The PDK used here is ASAP7 with modified .lib files: the timing, capacitance and power values were changed, while the .lef, .gds and wire RC files are unchanged. All results below are for the modified .lib, and differ from what the original PDK gives.

File: config.mk
export PLATFORM = asap7
export DESIGN_NAME = ahb_arbiter_flat
export DESIGN_NICKNAME = d
export VERILOG_FILES = /design/src/rtl/ahb_arbiter_if.sv /design/src/rtl/ahb_arbiter.sv /design/src/flat_wrapper.sv
export SDC_FILE = /design/constraint.sdc
export NUM_CORES = 1
export LEC_CHECK = 0
export ABC_AREA = 1
export BUFFER_PORTS_ARGS = -buffer_cell BUFx2_ASAP7_75t_R
export CAP_MARGIN = 5
export CORE_MARGIN = 1.5
export CORE_UTILIZATION = 61
export CORNER = TC
export CTS_BUF_LIST = BUFx8_ASAP7_75t_R
export DETAILED_ROUTE_END_ITERATION = 7
export HOLD_SLACK_MARGIN = 10.0
export PLACE_DENSITY = 0.84
export REMOVE_ABC_BUFFERS = 1
export SLEW_MARGIN = 20
export SYNTH_ARGS = -nofsm -noshare
export SYNTH_HDL_FRONTEND = slang
export SYNTH_SLANG_ARGS = --single-unit
export TC_NLDM_LIB_FILES = /design/modified/asap7sc7p5t_AO_RVT_TT_nldm_211120.lib /design/modified/asap7sc7p5t_INVBUF_RVT_TT_nldm_220122.lib /design/modified/asap7sc7p5t_OA_RVT_TT_nldm_211120.lib /design/modified/asap7sc7p5t_SIMPLE_RVT_TT_nldm_211120.lib /design/modified/asap7sc7p5t_SEQ_RVT_TT_nldm_220123.lib
File: constraint.sdc
# times in ps, capacitances in fF
create_clock -name HCLK -period 500 [get_ports HCLK]
set_input_delay 75 -clock HCLK [delete_from_list [all_inputs] [get_ports HCLK]]
set_output_delay 75 -clock HCLK [all_outputs]
set_load 0.5 [all_outputs]
File: src/rtl/ahb_arbiter_if.sv
// AHB arbitration bundle: per-master request/lock in, one-hot grant and
// address-phase owner out, plus the muxed HTRANS/HREADY the arbiter watches.
interface ahb_arbiter_if #(
    parameter int NUM_MASTERS = 4,
    parameter int MW          = $clog2(NUM_MASTERS)
);
    logic [NUM_MASTERS-1:0] HBUSREQ;
    logic [NUM_MASTERS-1:0] HLOCK;
    logic [1:0]             HTRANS;
    logic                   HREADY;
    logic [NUM_MASTERS-1:0] HGRANT;
    logic [MW-1:0]          HMASTER;
    logic                   HMASTLOCK;

    // Arbiter side
    modport slave (
        input  HBUSREQ, HLOCK, HTRANS, HREADY,
        output HGRANT, HMASTER, HMASTLOCK
    );

    // Requester / bus-fabric side
    modport master (
        output HBUSREQ, HLOCK, HTRANS, HREADY,
        input  HGRANT, HMASTER, HMASTLOCK
    );
endinterface

File: src/rtl/ahb_arbiter.sv
// Round-robin AHB arbiter with locked transfers, bounded hold per owner and
// parking on DEFAULT_MASTER. All decisions are taken only on HREADY=1 cycles.
module ahb_arbiter #(
    parameter int NUM_MASTERS    = 4,
    parameter int DEFAULT_MASTER = 0,
    parameter int MAX_HOLD       = 16,
    parameter int MW             = $clog2(NUM_MASTERS)
) (
    input  logic         HCLK,
    input  logic         HRESETn,
    ahb_arbiter_if.slave bus
);
    typedef enum logic [1:0] {PARK, OWNED, LOCKED} state_t;

    localparam logic [MW-1:0] DEF_IDX  = MW'(DEFAULT_MASTER);
    localparam logic [7:0]    HOLD_MAX = 8'(MAX_HOLD);

    state_t                 state, state_nxt;
    logic [MW-1:0]          own_idx;     // index of the currently granted master
    logic [MW-1:0]          win_idx;
    logic [MW-1:0]          rr_idx;
    logic [MW-1:0]          jm;
    logic [7:0]             hold_cnt;
    logic [NUM_MASTERS-1:0] own_mask;
    logic                   own_req, own_lock, any_req, others_req, rearb, found;
    int                     j;

    // Next owner: lock keeps the owner, no requests parks, otherwise the
    // round-robin search from owner+1 runs whenever a handover is due.
    always_comb begin
        own_mask   = NUM_MASTERS'(1) << own_idx;
        own_req    = bus.HBUSREQ[own_idx];
        own_lock   = bus.HLOCK[own_idx];
        any_req    = |bus.HBUSREQ;
        others_req = |(bus.HBUSREQ & ~own_mask);
        rearb      = (state == PARK) || !own_req ||
                     ((bus.HTRANS == 2'b00) && others_req) ||
                     ((hold_cnt == HOLD_MAX) && others_req);

        // Search ends at the owner itself, so a lone requesting owner keeps it.
        rr_idx = DEF_IDX;
        found  = 1'b0;
        j      = 0;
        jm     = '0;
        for (int k = 1; k <= NUM_MASTERS; k++) begin
            j  = (int'(own_idx) + k) % NUM_MASTERS;
            jm = MW'(j);
            if (!found && bus.HBUSREQ[jm]) begin
                rr_idx = jm;
                found  = 1'b1;
            end
        end

        if (own_req && own_lock) begin
            win_idx   = own_idx;
            state_nxt = LOCKED;
        end else if (!any_req) begin
            win_idx   = DEF_IDX;
            state_nxt = PARK;
        end else if (rearb) begin
            win_idx   = rr_idx;
            state_nxt = OWNED;
        end else begin
            win_idx   = own_idx;
            state_nxt = OWNED;
        end
    end

    // Arbitration FSM with registered grant/owner outputs, frozen while HREADY=0.
    always_ff @(posedge HCLK or negedge HRESETn) begin
        if (!HRESETn) begin
            state         <= PARK;
            own_idx       <= DEF_IDX;
            bus.HGRANT    <= NUM_MASTERS'(1) << DEF_IDX;
            bus.HMASTER   <= DEF_IDX;
            bus.HMASTLOCK <= 1'b0;
            hold_cnt      <= '0;
        end else if (bus.HREADY) begin
            state         <= state_nxt;
            // Address phase moves to whoever held the grant during this transfer.
            bus.HMASTER   <= own_idx;
            bus.HMASTLOCK <= own_lock;
            own_idx       <= win_idx;
            bus.HGRANT    <= NUM_MASTERS'(1) << win_idx;
            if (win_idx != own_idx)
                hold_cnt <= '0;
            else if (bus.HTRANS[1] && hold_cnt != HOLD_MAX)
                hold_cnt <= hold_cnt + 8'd1;
        end
    end
endmodule

File: src/flat_wrapper.sv
// flat-port wrapper written by rule: the top's interface ports become plain ports
module ahb_arbiter_flat 
#(
    parameter int NUM_MASTERS    = 4,
    parameter int DEFAULT_MASTER = 0,
    parameter int MAX_HOLD       = 16,
    parameter int MW             = $clog2(NUM_MASTERS)
)
  (HCLK, HRESETn, bus_HBUSREQ, bus_HLOCK, bus_HTRANS, bus_HREADY, bus_HGRANT, bus_HMASTER, bus_HMASTLOCK);
  ahb_arbiter_if #(.NUM_MASTERS(NUM_MASTERS), .MW(MW)) bus_i ();
  input  logic HCLK;
  input  logic HRESETn;
  input wire logic [$bits(bus_i.HBUSREQ)-1:0] bus_HBUSREQ;
  input wire logic [$bits(bus_i.HLOCK)-1:0] bus_HLOCK;
  input wire logic [$bits(bus_i.HTRANS)-1:0] bus_HTRANS;
  input wire logic [$bits(bus_i.HREADY)-1:0] bus_HREADY;
  output wire logic [$bits(bus_i.HGRANT)-1:0] bus_HGRANT;
  output wire logic [$bits(bus_i.HMASTER)-1:0] bus_HMASTER;
  output wire logic [$bits(bus_i.HMASTLOCK)-1:0] bus_HMASTLOCK;
  assign bus_i.HBUSREQ = bus_HBUSREQ;
  assign bus_i.HLOCK = bus_HLOCK;
  assign bus_i.HTRANS = bus_HTRANS;
  assign bus_i.HREADY = bus_HREADY;
  assign bus_HGRANT = bus_i.HGRANT;
  assign bus_HMASTER = bus_i.HMASTER;
  assign bus_HMASTLOCK = bus_i.HMASTLOCK;
  ahb_arbiter #(.NUM_MASTERS(NUM_MASTERS), .DEFAULT_MASTER(DEFAULT_MASTER), .MAX_HOLD(MAX_HOLD), .MW(MW)) u_core (.HCLK(HCLK), .HRESETn(HRESETn), .bus(bus_i));
endmodule
File: asap7_excerpts/config.mk
# From asap7/config.mk (excerpt)
# A value set with ?= is a default, which the design's own settings replace.
export DONT_USE_CELLS          = *x1p*_ASAP7* *xp*_ASAP7*
export DONT_USE_CELLS          += SDF* ICG*
export IO_PLACER_H             ?= M4
export IO_PLACER_V             ?= M5
export MIN_ROUTING_LAYER       ?= M2
export MIN_CLK_ROUTING_LAYER   ?= M4
export MAX_ROUTING_LAYER       ?= M7
File: asap7_excerpts/tech.lef
# From asap7/lef/asap7_tech_1x_201209.lef (excerpt)
LAYER M1
  TYPE ROUTING ;
  DIRECTION VERTICAL ;
  PITCH 0.036 ;
  WIDTH 0.018 ;
END M1
LAYER M2
  TYPE ROUTING ;
  DIRECTION HORIZONTAL ;
  WIDTH 0.018 ;
  PITCH 0.045 0.036 ;
END M2
LAYER M3
  TYPE ROUTING ;
  DIRECTION VERTICAL ;
  PITCH 0.036 ;
  WIDTH 0.018 ;
END M3
LAYER M4
  TYPE ROUTING ;
  DIRECTION HORIZONTAL ;
  PITCH 0.048 ;
  WIDTH 0.024 ;
END M4
LAYER M5
  TYPE ROUTING ;
  DIRECTION VERTICAL ;
  PITCH 0.048 ;
  WIDTH 0.024 ;
END M5
LAYER M6
  TYPE ROUTING ;
  DIRECTION HORIZONTAL ;
  PITCH 0.064 ;
  WIDTH 0.032 ;
END M6
LAYER M7
  TYPE ROUTING ;
  DIRECTION VERTICAL ;
  PITCH 0.064 ;
  WIDTH 0.032 ;
  TYPE ROUTING ;
  DIRECTION VERTICAL ;
END M7
# From asap7/lef/asap7sc7p5t_28_R_1x_220121a.lef (excerpt)
SITE asap7sc7p5t
  CLASS CORE ;
  SIZE 0.054 BY 0.270 ;
END asap7sc7p5t
File: asap7_excerpts/setRC.tcl
# From asap7/setRC.tcl (excerpt)
# kohm/um and fF/um, for estimates until the routed wires are extracted.
set_layer_rc -layer M2 -resistance 4.62311E-02 -capacitance 1.84542E-01
set_layer_rc -layer M3 -resistance 3.63251E-02 -capacitance 1.53955E-01
set_layer_rc -layer M4 -resistance 2.03083E-02 -capacitance 1.89434E-01
set_layer_rc -layer M5 -resistance 1.93005E-02 -capacitance 1.71593E-01
set_layer_rc -layer M6 -resistance 1.18619E-02 -capacitance 1.76146E-01
set_layer_rc -layer M7 -resistance 1.25311E-02 -capacitance 1.47030E-01
set_wire_rc -signal -resistance 3.23151E-02 -capacitance 1.73323E-01
set_wire_rc -clock -resistance 5.13971E-02 -capacitance 1.44549E-01
File: asap7_excerpts/modified/cells.lib
/* modified .lib (not the original values) */
/* An excerpt, not the whole library; the values are the modified ones that the flow read. Cells:
   for some kinds of gate, the type with the most total area after synthesis. Some cells of the
   worst setup path after synthesis are included. Delay tables are given for some arcs of that path,
   cut to the rows and columns near its slews and loads. The other tables are samples, cut to their
   first index points. All files have the units and conditions of the first. Other cells, attributes
   and tables are omitted. */
/* /design/modified/asap7sc7p5t_AO_RVT_TT_nldm_211120.lib (modified) */
library (asap7sc7p5t_AO_RVT_TT_nldm_211120) {
  delay_model : table_lookup;
  capacitive_load_unit (1,ff);
  leakage_power_unit : "1pW";
  time_unit : "1ps";
  voltage_unit : "1V";
  nom_voltage : 0.7;
  lu_table_template (delay_template_7x7_x1) {
    variable_1 : input_net_transition;
    variable_2 : total_output_net_capacitance;
  }
  cell (AOI21x1_ASAP7_75t_R) {
    area : 0.11664;
    leakage_power () {
      value : 66.0187;
    }
    pin (Y) {
      direction : output;
      function : "(!A1 * !B) + (!A2 * !B)";
      timing () {
        related_pin : "A2";
        timing_sense : negative_unate;
        timing_type : combinational;
        cell_rise (delay_template_7x7_x1) {
          index_1 ("20, 40");
          index_2 ("5.76, 11.52, 23.04");
          values ( \
            "35.0145, 57.9577, 103.808", \
            "40.5004, 63.4601, 109.5" \
          );
        }
      }
    }
    pin (A1) {
      direction : input;
      capacitance : 0.990143;
    }
    pin (A2) {
      direction : input;
      capacitance : 0.857327;
    }
    pin (B) {
      direction : input;
      capacitance : 1.00959;
    }
  }
}
/* /design/modified/asap7sc7p5t_INVBUF_RVT_TT_nldm_220122.lib (modified) */
library (asap7sc7p5t_INVBUF_RVT_TT_nldm_211120) {
  lu_table_template (delay_template_7x7_x1) {
    variable_1 : input_net_transition;
    variable_2 : total_output_net_capacitance;
  }
  cell (BUFx6f_ASAP7_75t_R) {
    area : 0.1458;
    leakage_power () {
      value : 233.285;
    }
    pin (Y) {
      direction : output;
      function : "A";
      timing () {
        related_pin : "A";
        timing_sense : positive_unate;
        timing_type : combinational;
        cell_fall (delay_template_7x7_x1) {
          index_1 ("20, 40");
          index_2 ("5.76, 11.52, 23.04");
          values ( \
            "30.2878, 35.1482, 43.7983", \
            "38.187, 43.2163, 51.9373" \
          );
        }
      }
    }
    pin (A) {
      direction : input;
      capacitance : 1.4675;
    }
  }
  cell (INVx1_ASAP7_75t_R) {
    area : 0.04374;
    leakage_power () {
      value : 30.6953;
    }
    pin (Y) {
      direction : output;
      function : "!A";
    }
    pin (A) {
      direction : input;
      capacitance : 0.681921;
    }
  }
  cell (INVx5_ASAP7_75t_R) {
    area : 0.10206;
    pin (Y) {
      direction : output;
      function : "!A";
      timing () {
        related_pin : "A";
        timing_sense : negative_unate;
        timing_type : combinational;
        cell_rise (delay_template_7x7_x1) {
          index_1 ("10, 20, 40");
          index_2 ("2.88, 5.76");
          values ( \
            "8.72774, 11.4333", \
            "11.5396, 15.1317", \
            "15.3876, 20.4401" \
          );
        }
      }
    }
    pin (A) {
      direction : input;
      capacitance : 3.19824;
    }
  }
}
/* /design/modified/asap7sc7p5t_OA_RVT_TT_nldm_211120.lib (modified) */
library (asap7sc7p5t_OA_RVT_TT_nldm_211120) {
  lu_table_template (delay_template_7x7_x1) {
    variable_1 : input_net_transition;
    variable_2 : total_output_net_capacitance;
  }
  power_lut_template (power_template_7x7_x1) {
    variable_1 : input_transition_time;
    variable_2 : total_output_net_capacitance;
  }
  cell (OAI21x1_ASAP7_75t_R) {
    area : 0.11664;
    leakage_power () {
      value : 95.2578;
    }
    pin (Y) {
      direction : output;
      function : "(!A1 * !A2) + (!B)";
      timing () {
        related_pin : "A2";
        timing_sense : negative_unate;
        timing_type : combinational;
        cell_rise (delay_template_7x7_x1) {
          index_1 ("10, 20");
          index_2 ("1.44, 2.88");
          values ( \
            "12.6454, 17.5594", \
            "14.9716, 19.8848" \
          );
        }
      }
      internal_power () {
        related_pin : "B";
        when : "(!A1 * A2)";
        rise_power (power_template_7x7_x1) {
          index_1 ("5, 10");
          index_2 ("0.72, 1.44, 2.88");
          values ( \
            "0.238011, 0.240568, 0.244675", \
            "0.231078, 0.235708, 0.237391" \
          );
        }
      }
    }
    pin (A1) {
      direction : input;
      capacitance : 1.45724;
    }
    pin (A2) {
      direction : input;
      capacitance : 1.24777;
    }
    pin (B) {
      direction : input;
      capacitance : 1.6384;
    }
  }
}
/* /design/modified/asap7sc7p5t_SIMPLE_RVT_TT_nldm_211120.lib (modified) */
library (asap7sc7p5t_SIMPLE_RVT_TT_nldm_211120) {
  lu_table_template (delay_template_7x7_x1) {
    variable_1 : input_net_transition;
    variable_2 : total_output_net_capacitance;
  }
  power_lut_template (power_template_7x7_x1) {
    variable_1 : input_transition_time;
    variable_2 : total_output_net_capacitance;
  }
  cell (AND2x2_ASAP7_75t_R) {
    area : 0.08748;
    leakage_power () {
      value : 115.335;
    }
    pin (Y) {
      direction : output;
      function : "(A * B)";
      timing () {
        related_pin : "B";
        timing_sense : positive_unate;
        timing_type : combinational;
        cell_fall (delay_template_7x7_x1) {
          index_1 ("10, 20, 40");
          index_2 ("2.88, 5.76");
          values ( \
            "23.0952, 28.2314", \
            "26.64, 31.7903", \
            "33.0104, 38.1448" \
          );
        }
      }
    }
    pin (A) {
      direction : input;
      capacitance : 0.541325;
    }
    pin (B) {
      direction : input;
      capacitance : 0.589481;
    }
  }
  cell (NAND2x1_ASAP7_75t_R) {
    area : 0.08748;
    leakage_power () {
      value : 80.2872;
    }
    pin (Y) {
      direction : output;
      function : "(!A) + (!B)";
      timing () {
        related_pin : "B";
        timing_sense : negative_unate;
        timing_type : combinational;
        cell_rise (delay_template_7x7_x1) {
          index_1 ("20, 40, 80");
          index_2 ("0.72, 1.44, 2.88");
          values ( \
            "12.3768, 15.6053, 21.0659", \
            "16.5316, 20.9364, 27.7942", \
            "22.462, 28.5477, 37.838" \
          );
        }
      }
      internal_power () {
        related_pin : "B";
        rise_power (power_template_7x7_x1) {
          index_1 ("5, 10, 20");
          index_2 ("0.72, 1.44, 2.88");
          values ( \
            "0.139604, 0.145158, 0.149656", \
            "0.134112, 0.138463, 0.143496", \
            "0.128679, 0.13199, 0.137004" \
          );
        }
      }
    }
    pin (A) {
      direction : input;
      capacitance : 1.02979;
    }
    pin (B) {
      direction : input;
      capacitance : 1.02994;
    }
  }
  cell (NOR2x1_ASAP7_75t_R) {
    area : 0.08748;
    leakage_power () {
      value : 46.7758;
    }
    pin (Y) {
      direction : output;
      function : "(!A * !B)";
      timing () {
        related_pin : "A";
        timing_sense : negative_unate;
        timing_type : combinational;
        cell_rise (delay_template_7x7_x1) {
          index_1 ("5, 10");
          index_2 ("0.72, 1.44");
          values ( \
            "15.7635, 20.5287", \
            "18.3173, 23.1201" \
          );
        }
      }
    }
    pin (A) {
      direction : input;
      capacitance : 0.871183;
    }
    pin (B) {
      direction : input;
      capacitance : 0.884947;
    }
  }
  cell (OR3x1_ASAP7_75t_R) {
    area : 0.08748;
    leakage_power () {
      value : 90.8836;
    }
    pin (Y) {
      direction : output;
      function : "(A) + (B) + (C)";
      timing () {
        related_pin : "A";
        timing_sense : positive_unate;
        timing_type : combinational;
        cell_rise (delay_template_7x7_x1) {
          index_1 ("5, 10, 20");
          index_2 ("0.72, 1.44");
          values ( \
            "15.3004, 18.8197", \
            "17.2275, 20.7401", \
            "20.5337, 24.0549" \
          );
        }
      }
    }
    pin (A) {
      direction : input;
      capacitance : 0.757132;
    }
    pin (B) {
      direction : input;
      capacitance : 0.707919;
    }
    pin (C) {
      direction : input;
      capacitance : 0.708285;
    }
  }
  cell (TIEHIx1_ASAP7_75t_R) {
    area : 0.04374;
    leakage_power () {
      value : 0.543636;
    }
    pin (H) {
      direction : output;
      function : "1";
    }
  }
  cell (XOR2x2_ASAP7_75t_R) {
    area : 0.16038;
    leakage_power () {
      value : 167.506;
    }
    pin (Y) {
      direction : output;
      function : "(A * !B) + (!A * B)";
      timing () {
        related_pin : "A";
        timing_sense : positive_unate;
        timing_type : combinational;
        when : "!B";
        cell_rise (delay_template_7x7_x1) {
          index_1 ("5, 10");
          index_2 ("1.44, 2.88, 5.76");
          values ( \
            "32.0283, 37.4601, 46.7694", \
            "33.7055, 39.1337, 48.4428" \
          );
        }
      }
    }
    pin (A) {
      direction : input;
      capacitance : 0.994504;
    }
    pin (B) {
      direction : input;
      capacitance : 1.04979;
    }
  }
}
/* /design/modified/asap7sc7p5t_SEQ_RVT_TT_nldm_220123.lib (modified) */
library (asap7sc7p5t_SEQ_RVT_TT_nldm_220123) {
  lu_table_template (delay_template_7x7) {
    variable_1 : input_net_transition;
    variable_2 : total_output_net_capacitance;
  }
  power_lut_template (passive_power_template_7x1) {
    variable_1 : input_transition_time;
  }
  cell (DFFASRHQNx1_ASAP7_75t_R) {
    area : 0.37908;
    leakage_power () {
      value : 233.73;
    }
    pin (QN) {
      direction : output;
      function : "IQN";
      timing () {
        related_pin : "CLK";
        timing_sense : non_unate;
        timing_type : rising_edge;
        cell_fall (delay_template_7x7) {
          index_1 ("5, 10, 20");
          index_2 ("1.44, 2.88");
          values ( \
            "83.1302, 96.119", \
            "85.5968, 98.5919", \
            "90.4002, 103.398" \
          );
        }
      }
    }
    pin (CLK) {
      direction : input;
      capacitance : 0.398093;
      internal_power () {
        when : "(!D * !RESETN * !SETN * !QN)";
        rise_power (passive_power_template_7x1) {
          index_1 ("5, 10");
          values ( \
            "0.218951, 0.216569" \
          );
        }
      }
    }
    pin (D) {
      direction : input;
      capacitance : 0.483044;
    }
    pin (RESETN) {
      direction : input;
      capacitance : 0.636219;
    }
    pin (SETN) {
      direction : input;
      capacitance : 0.928327;
    }
    ff (IQN,IQNN) {
      clear : "!SETN";
      clocked_on : "CLK";
      next_state : "!D";
      preset : "!RESETN";
    }
  }
}
The following results are with the modified .lib, not the original.
* After elaboration in Yosys (flattened, before gate mapping) *
Cells that the tools add are included.

cells by class
  add/subtract/negate cells = 5
  order comparisons = 5
  equality and inequality tests = 3
  shift operators = 2
  muxes and demuxes = 26
  bitwise operators = 2
  reductions and logical operators = 20

operator list
  operator                                             count
  2-to-1 mux 2 bit                                     8
  2-to-1 mux 8 bit                                     2
  < comparator 2 x 3 -> 1 bit (second input constant)  5
  binary-select mux 1 bit (select 2 bit)               6
  2-to-1 mux 1 bit                                     10
  adder 8 x 1 -> 8 bit (second input constant)         1
  == test 8 x 5 -> 1 bit (second input constant)       1
  != test 8 x 5 -> 1 bit (second input constant)       1
  OR reduction 4 bit                                   2
  << shifter 1 x 2 -> 4 bit (first input constant)     2
  logical AND 1 bit                                    7
  adder 2 x 1 -> 2 bit (second input constant)         2
  adder 2 bit (second input constant)                  2
  AND 4 bit                                            1
  zero test 1 bit                                      4
  zero test 2 bit                                      2
  inverter 4 bit                                       1
  logical OR 1 bit                                     3
  != test 2 bit                                        1
  AND reduction 2 bit                                  1
  nonzero test 2 bit                                   1

storage, ports and cells
  bits in registers = 19

* Depth between registers and ports, before layout *
  depth after elaboration = 19
  gate-level depth with buffers = 17
  gate-level depth less buffers = 15

* Worst setup path before layout *
No wires, ideal clock.

  path kind = flip-flop to flip-flop
  from = reg u_core.own_idx[0]
  to = reg u_core.hold_cnt[1]
  data arrival time = 408.9 ps
  path slack = 59.1 ps
  stages on the path, launching flop included = 17
  path buffers = 2
  period minus slack after synthesis = 440.9 ps
  path through = DFFASRHQNx1 > BUFx6f > INVx5 > BUFx12f > NAND2x1 > AND2x2 > NAND2x2 > INVx1 > OAI21x1 > INVx1 > AOI21x1 > OAI21x1 > NAND2x1 > AOI21x1 > AOI21x1 > NAND2x1 > NAND2x1

between the ends
  longest elaborated chain between the ends = 19
  elaborated cells on any way between the ends = 47
  classes of those cells = add/sub (4); eq/ne (1); shift (1); mux (23); bitwise (2); reduce/logical (16)

ends and longest elaborated chain
  element                                 line               text
  start, declared                         ahb_arbiter.sv:19  logic [MW-1:0] own_idx;
  start signal, assigned                  ahb_arbiter.sv:83  own_idx <= win_idx;
  adder 2 x 1 -> 2 bit                    ahb_arbiter.sv:46  j = (int'(own_idx) + k) % NUM_MASTERS;
  binary-select mux 1 bit (select 2 bit)  ahb_arbiter.sv:48  if (!found && bus.HBUSREQ[jm]) begin
  2-to-1 mux 1 bit (not written as such)  ahb_arbiter.sv:48
  2-to-1 mux 1 bit                        ahb_arbiter.sv:48
  zero test 1 bit                         ahb_arbiter.sv:48
  logical AND 1 bit                       ahb_arbiter.sv:48
  2-to-1 mux 1 bit                        ahb_arbiter.sv:48
  zero test 1 bit                         ahb_arbiter.sv:48
  [... 3 more ...]                        --
  logical AND 1 bit                       ahb_arbiter.sv:48
  2-to-1 mux 2 bit                        ahb_arbiter.sv:48
  2-to-1 mux 2 bit                        ahb_arbiter.sv:60  end else if (rearb) begin
  2-to-1 mux 2 bit                        ahb_arbiter.sv:57  end else if (!any_req) begin
  2-to-1 mux 2 bit                        ahb_arbiter.sv:54  if (own_req && own_lock) begin
  != test 2 bit (*)                       ahb_arbiter.sv:85  if (win_idx != own_idx)
  nonzero test 2 bit (no source line)     --
  AND reduction 2 bit (no source line)    --
  end signal, assigned                    ahb_arbiter.sv:88  hold_cnt <= hold_cnt + 8'd1;
  end, declared                           ahb_arbiter.sv:23  logic [7:0] hold_cnt;

Mark *: on every way between the ends. The rest lies on a longest branch, timed or not. The select of a mux whose other input is x is not followed.
A chain may end at the register's enable or synchronous reset.

* Final worst setup path *
  from = reg u_core.own_idx[0]
  to = reg u_core.hold_cnt[5]

Same word-level chain as after synthesis.

* Use of the excerpt's cells after synthesis *
instances and area
  cell                           count  area (sq um)
  DFFASRHQNx1                    19     7.203
  NAND2x1                        50     4.374
  OAI21x1                        15     1.750
  AND2x2                         16     1.400
  INVx1                          30     1.312
  AOI21x1                        11     1.283
  XOR2x2                         7      1.123
  NOR2x1                         9      0.787
  BUFx6f                         2      0.292
  OR3x1                          2      0.175
  INVx5                          1      0.102
  TIEHIx1                        1      0.044
  types not in the excerpt (13)  50     5.992
  total                          213    25.836

* Slew, load and delay along the worst setup path after synthesis *
No wires, ideal clock.

launch
  path kind = flip-flop to flip-flop
  clock arrival at the launching flip-flop = 0.0 ps

arcs
  cell         arc      edges       slew at the input (ps)  fanout  load capacitance (fF)  cell delay (ps)
  DFFASRHQNx1  CLK->QN  rise->fall  0.0                     1       1.47                   80.9
  BUFx6f       A->Y     fall->fall  40.0                    8       10.62                  42.4
  INVx5        A->Y     fall->rise  22.7                    2       3.89                   13.4
  BUFx12f      A->Y     rise->rise  14.7                    10      10.84                  26.8
  NAND2x1      A->Y     rise->fall  17.4                    2       1.62                   12.2
  AND2x2       B->Y     fall->fall  20.2                    2       3.56                   27.9
  NAND2x2      B->Y     fall->rise  16.4                    3       2.30                   13.3
  INVx1        A->Y     rise->fall  17.9                    1       1.25                   13.2
  OAI21x1      A2->Y    fall->rise  14.3                    2       2.32                   16.6
  INVx1        A->Y     rise->fall  24.4                    1       1.01                   13.6
  AOI21x1      B->Y     fall->rise  14.4                    1       1.25                   15.8
  OAI21x1      A2->Y    rise->fall  20.4                    5       4.38                   19.3
  NAND2x1      B->Y     fall->rise  31.6                    1       0.86                   15.5
  AOI21x1      A2->Y    rise->fall  19.8                    8       4.98                   24.4
  AOI21x1      A2->Y    fall->rise  38.5                    7       7.20                   45.8
  NAND2x1      B->Y     rise->fall  72.1                    1       1.03                   16.3
  NAND2x1      B->Y     fall->rise  20.5                    1       0.48                   11.4

at the end point
  data arrival time = 408.9 ps
  data required time = 468.0 ps
  path slack = 59.1 ps

The following results are with the modified .lib, not the original.
==> flow_summary.yaml <==
outcome:
  status: "complete, no violations"
floorplanning:
  ioPinCount: 20
  start_util: 0.642
  fp.dieH_um: 9.51
  rows: 23
  die_w_um: 9.51
  dieArea_um2: 90.4
  core_um2: 40.2
drt:
  routed_wl_um: 430
  drtAntennaViolNets: 0
  drc: 0
  wire_per_inst_um: 1.44
  wl_m3_um: 219
  wl_m2_um: 167
  first_pass_iters: 3
  dr_total_vias: 1772
  wl_m4_um: 26
  drt_iter0_drc: 36
  via_per_inst: 5.95
sta:
  relSlewSlack: 0.643
  final.setup.tns_ps: 0
  holdWs_ps: 16.2
  timing.final.crit_period_ps: 481
  slew_violations: 0
  finClkSkew_ps: 2.50
  rsz0062_at_grt: "no"
  period_share: 0.962
  tightest_slew_ps: 114
  fmax_mhz: 2080
  hold_viol: 0
  fin_ws_ps: 18.9
  setup_viol: 0
setup_path:
  cp.arrival_ps: 517
  slowest_stage: "DFFASRHQNx1"
  worstSetupStartpointType: "flip-flop"
  path_max_fanout: 13
  path_delay_family: "simple AND/OR/NAND/NOR gates"
  cp.required_ps: 535
  max_stage_delay_ps: 120
  path_common_cell: "NAND2x1"
  endpoint_kind: "flip-flop"
  path_buf_inv: 2
  crit_chain: "BUFx6f > NAND2x1 > NAND2x1 > NAND2x2 > INVx2 > NAND2x2 > AOI21x1 > NOR2x1 > NAND2x1 > NAND2x1 > AOI21x1 > AOI21x1 > NAND2x1 > NAND2x1"
  worstSetupPathType: "flip-flop to flip-flop"
final_layout:
  layout_commonest_cell: "NAND2x1"
  final_cell_mix: "NAND2x1, INVx1, BUFx2, DFFASRHQNx1, TIEHIx1"
  syn_to_final_growth_pct: 14.3
  antennaDiodeCount: 0
  drive_above_1_share: 0.262
  final_core_util: 0.734
  stdcell_count: 298
  fin_nets: 266
  final_cell_area_um2: 29.5
power:
  p_switching_mw: 0.190
  leakagePower_nw: 14.9
  seq_power_share: 0.164
  ir_drop_uv: 4010
  power_switching_share: 0.562
  clock_power_share: 0.116
  comb_power_share: 0.720
  internal_power_mw: 0.148
  power.total_mw: 0.339
  p_per_area_nw_per_um2: 11500
global_routing:
  grt_pass1_wl_um: 748
  grt_max_degree: 20
  grt_pass1_vias: 1758
  gr-total-overflow: 0
  track_usage: 0.0625
cts:
  root_buffer: "BUFx8"
  cts_buffers: 3
  clock_latency_ps: 59
  htree_levels: 1
  postCtsSetupBuffers: 0
  numClockSinks: 19
  cts_hold_buf: 0
  clockBufferDepth: 2
  cts_resized: 0
  cts.clk_slew.worst_paths_ps: 19
  cts_tree: "done"
job:
  drv_cap: 0
synth:
  yosysTopAreaCell: "DFFASRHQNx1"
  avgSynthCellArea_um2: 0.121
  yosys-top-cells-area: "DFFASRHQNx1, NAND2x1, NAND3x1"
  syn_area_um2: 25.8
  netlist.area_leader.share: 0.279
  ys_seq_area_frac: 0.279
  synth_cell_types: 25
  yosysWarnings: 1
  synthCells: 213
  ys_seq_elements: 19
placement:
  gp_congestion: 0.468
  portBuffers: 19
  hpwl_um: 347
  place_area_um2: 28.9
  pre_cts_ws_ps: 20.2
  placed_cells: 294
worst_hold_path:
  hp-class: "primary input to async pin"
[power by group through the flow]
stage               Clock [mW]  Sequential (mW)  Combinational [mW]
floorplan                    0           0.0668               0.188
global placement             0           0.0561               0.240
detailed placement           0           0.0565               0.243
CTS                     0.0397           0.0557               0.245
global route            0.0406           0.0563               0.257
finish                  0.0393           0.0555               0.244
[synthesized netlist by cell type]
cell type    instances
NAND2x1             50
INVx1               30
DFFASRHQNx1         19
AND2x2              16
OAI21x1             15
NAND3x1             14
AOI21x1             11
NOR2x1               9
AO21x1               7
XOR2x2               7
AND3x1               6
NAND2x2              5
OA21x2               5
INVx2                3
AND4x1               2
BUFx2                2
BUFx6f               2
OAI22x1              2
OR3x1                2
BUFx12f              1
BUFx3                1
BUFx4f               1
INVx5                1
OR2x2                1
TIEHIx1              1
[path summary, 6_finish.rpt]
kind	from	end	cells after the start	slack [ps]
hold reg to reg	u_core.bus.HGRANT[0]$_DFFE_PN1P_	u_core.bus.HGRANT[0]$_DFFE_PN1P_	1	79
setup / recovery	u_core.own_idx[0]$_DFFE_PN0P_	u_core.hold_cnt[5]$_DFFE_PN0P_	14	19
hold / removal	HRESETn	u_core.bus.HGRANT[3]$_DFFE_PN0P_	1	16
setup reg to reg	u_core.own_idx[0]$_DFFE_PN0P_	u_core.hold_cnt[5]$_DFFE_PN0P_	14	19
max in group asynchronous	HRESETn	u_core.bus.HGRANT[0]$_DFFE_PN1P_	1	419
min in group HCLK	bus_HREADY	u_core.bus.HGRANT[1]$_DFFE_PN0P_	2	59
[kinds of logic after synthesis]
family                 synth area share
AND/OR/NAND/NOR                   0.407
buffers and inverters            0.0965
AO/OA/AOI/OAI                     0.172
flip-flops                        0.279
XOR/XNOR                         0.0435
other                           0.00169
[worst reg2reg max path, stage by stage (launching register included)]
cell	delay (ps)
DFFASRHQNx1	120
BUFx6f	56
NAND2x1	21
NAND2x1	14
NAND2x2	19
INVx2	14
NAND2x2	15
AOI21x1	20
NOR2x1	30
NAND2x1	21
NAND2x1	17
AOI21x1	26
AOI21x1	51
NAND2x1	21
NAND2x1	14
[registers in the layout, summed over array words and instances (netlist names)]
name and cells:
u_core.hold_cnt 8, u_core.bus.HGRANT 4, u_core.bus.HMASTER 2, u_core.own_idx 2, u_core.state 2, u_core.bus.HMASTLOCK 1
[routing by layer]
layer	GRT usage	part of all wire
M7	0	0
M6	0	0
M5	0.0189	0.037
M4	0.0141	0.060
M3	0.131	0.51
M2	0.139	0.39
[cell type report]
class,count,area [um2]
multi-input combinational,152,16.1
fill,241,10.7
sequential,19,7.20
timing repair buffer,24,1.88
inverter,34,1.59
tap,46,1.34
tie,19,0.831
clock buffer,3,0.525
clock inverter,1,0.0583
Power figures use the tool's default switching activity.
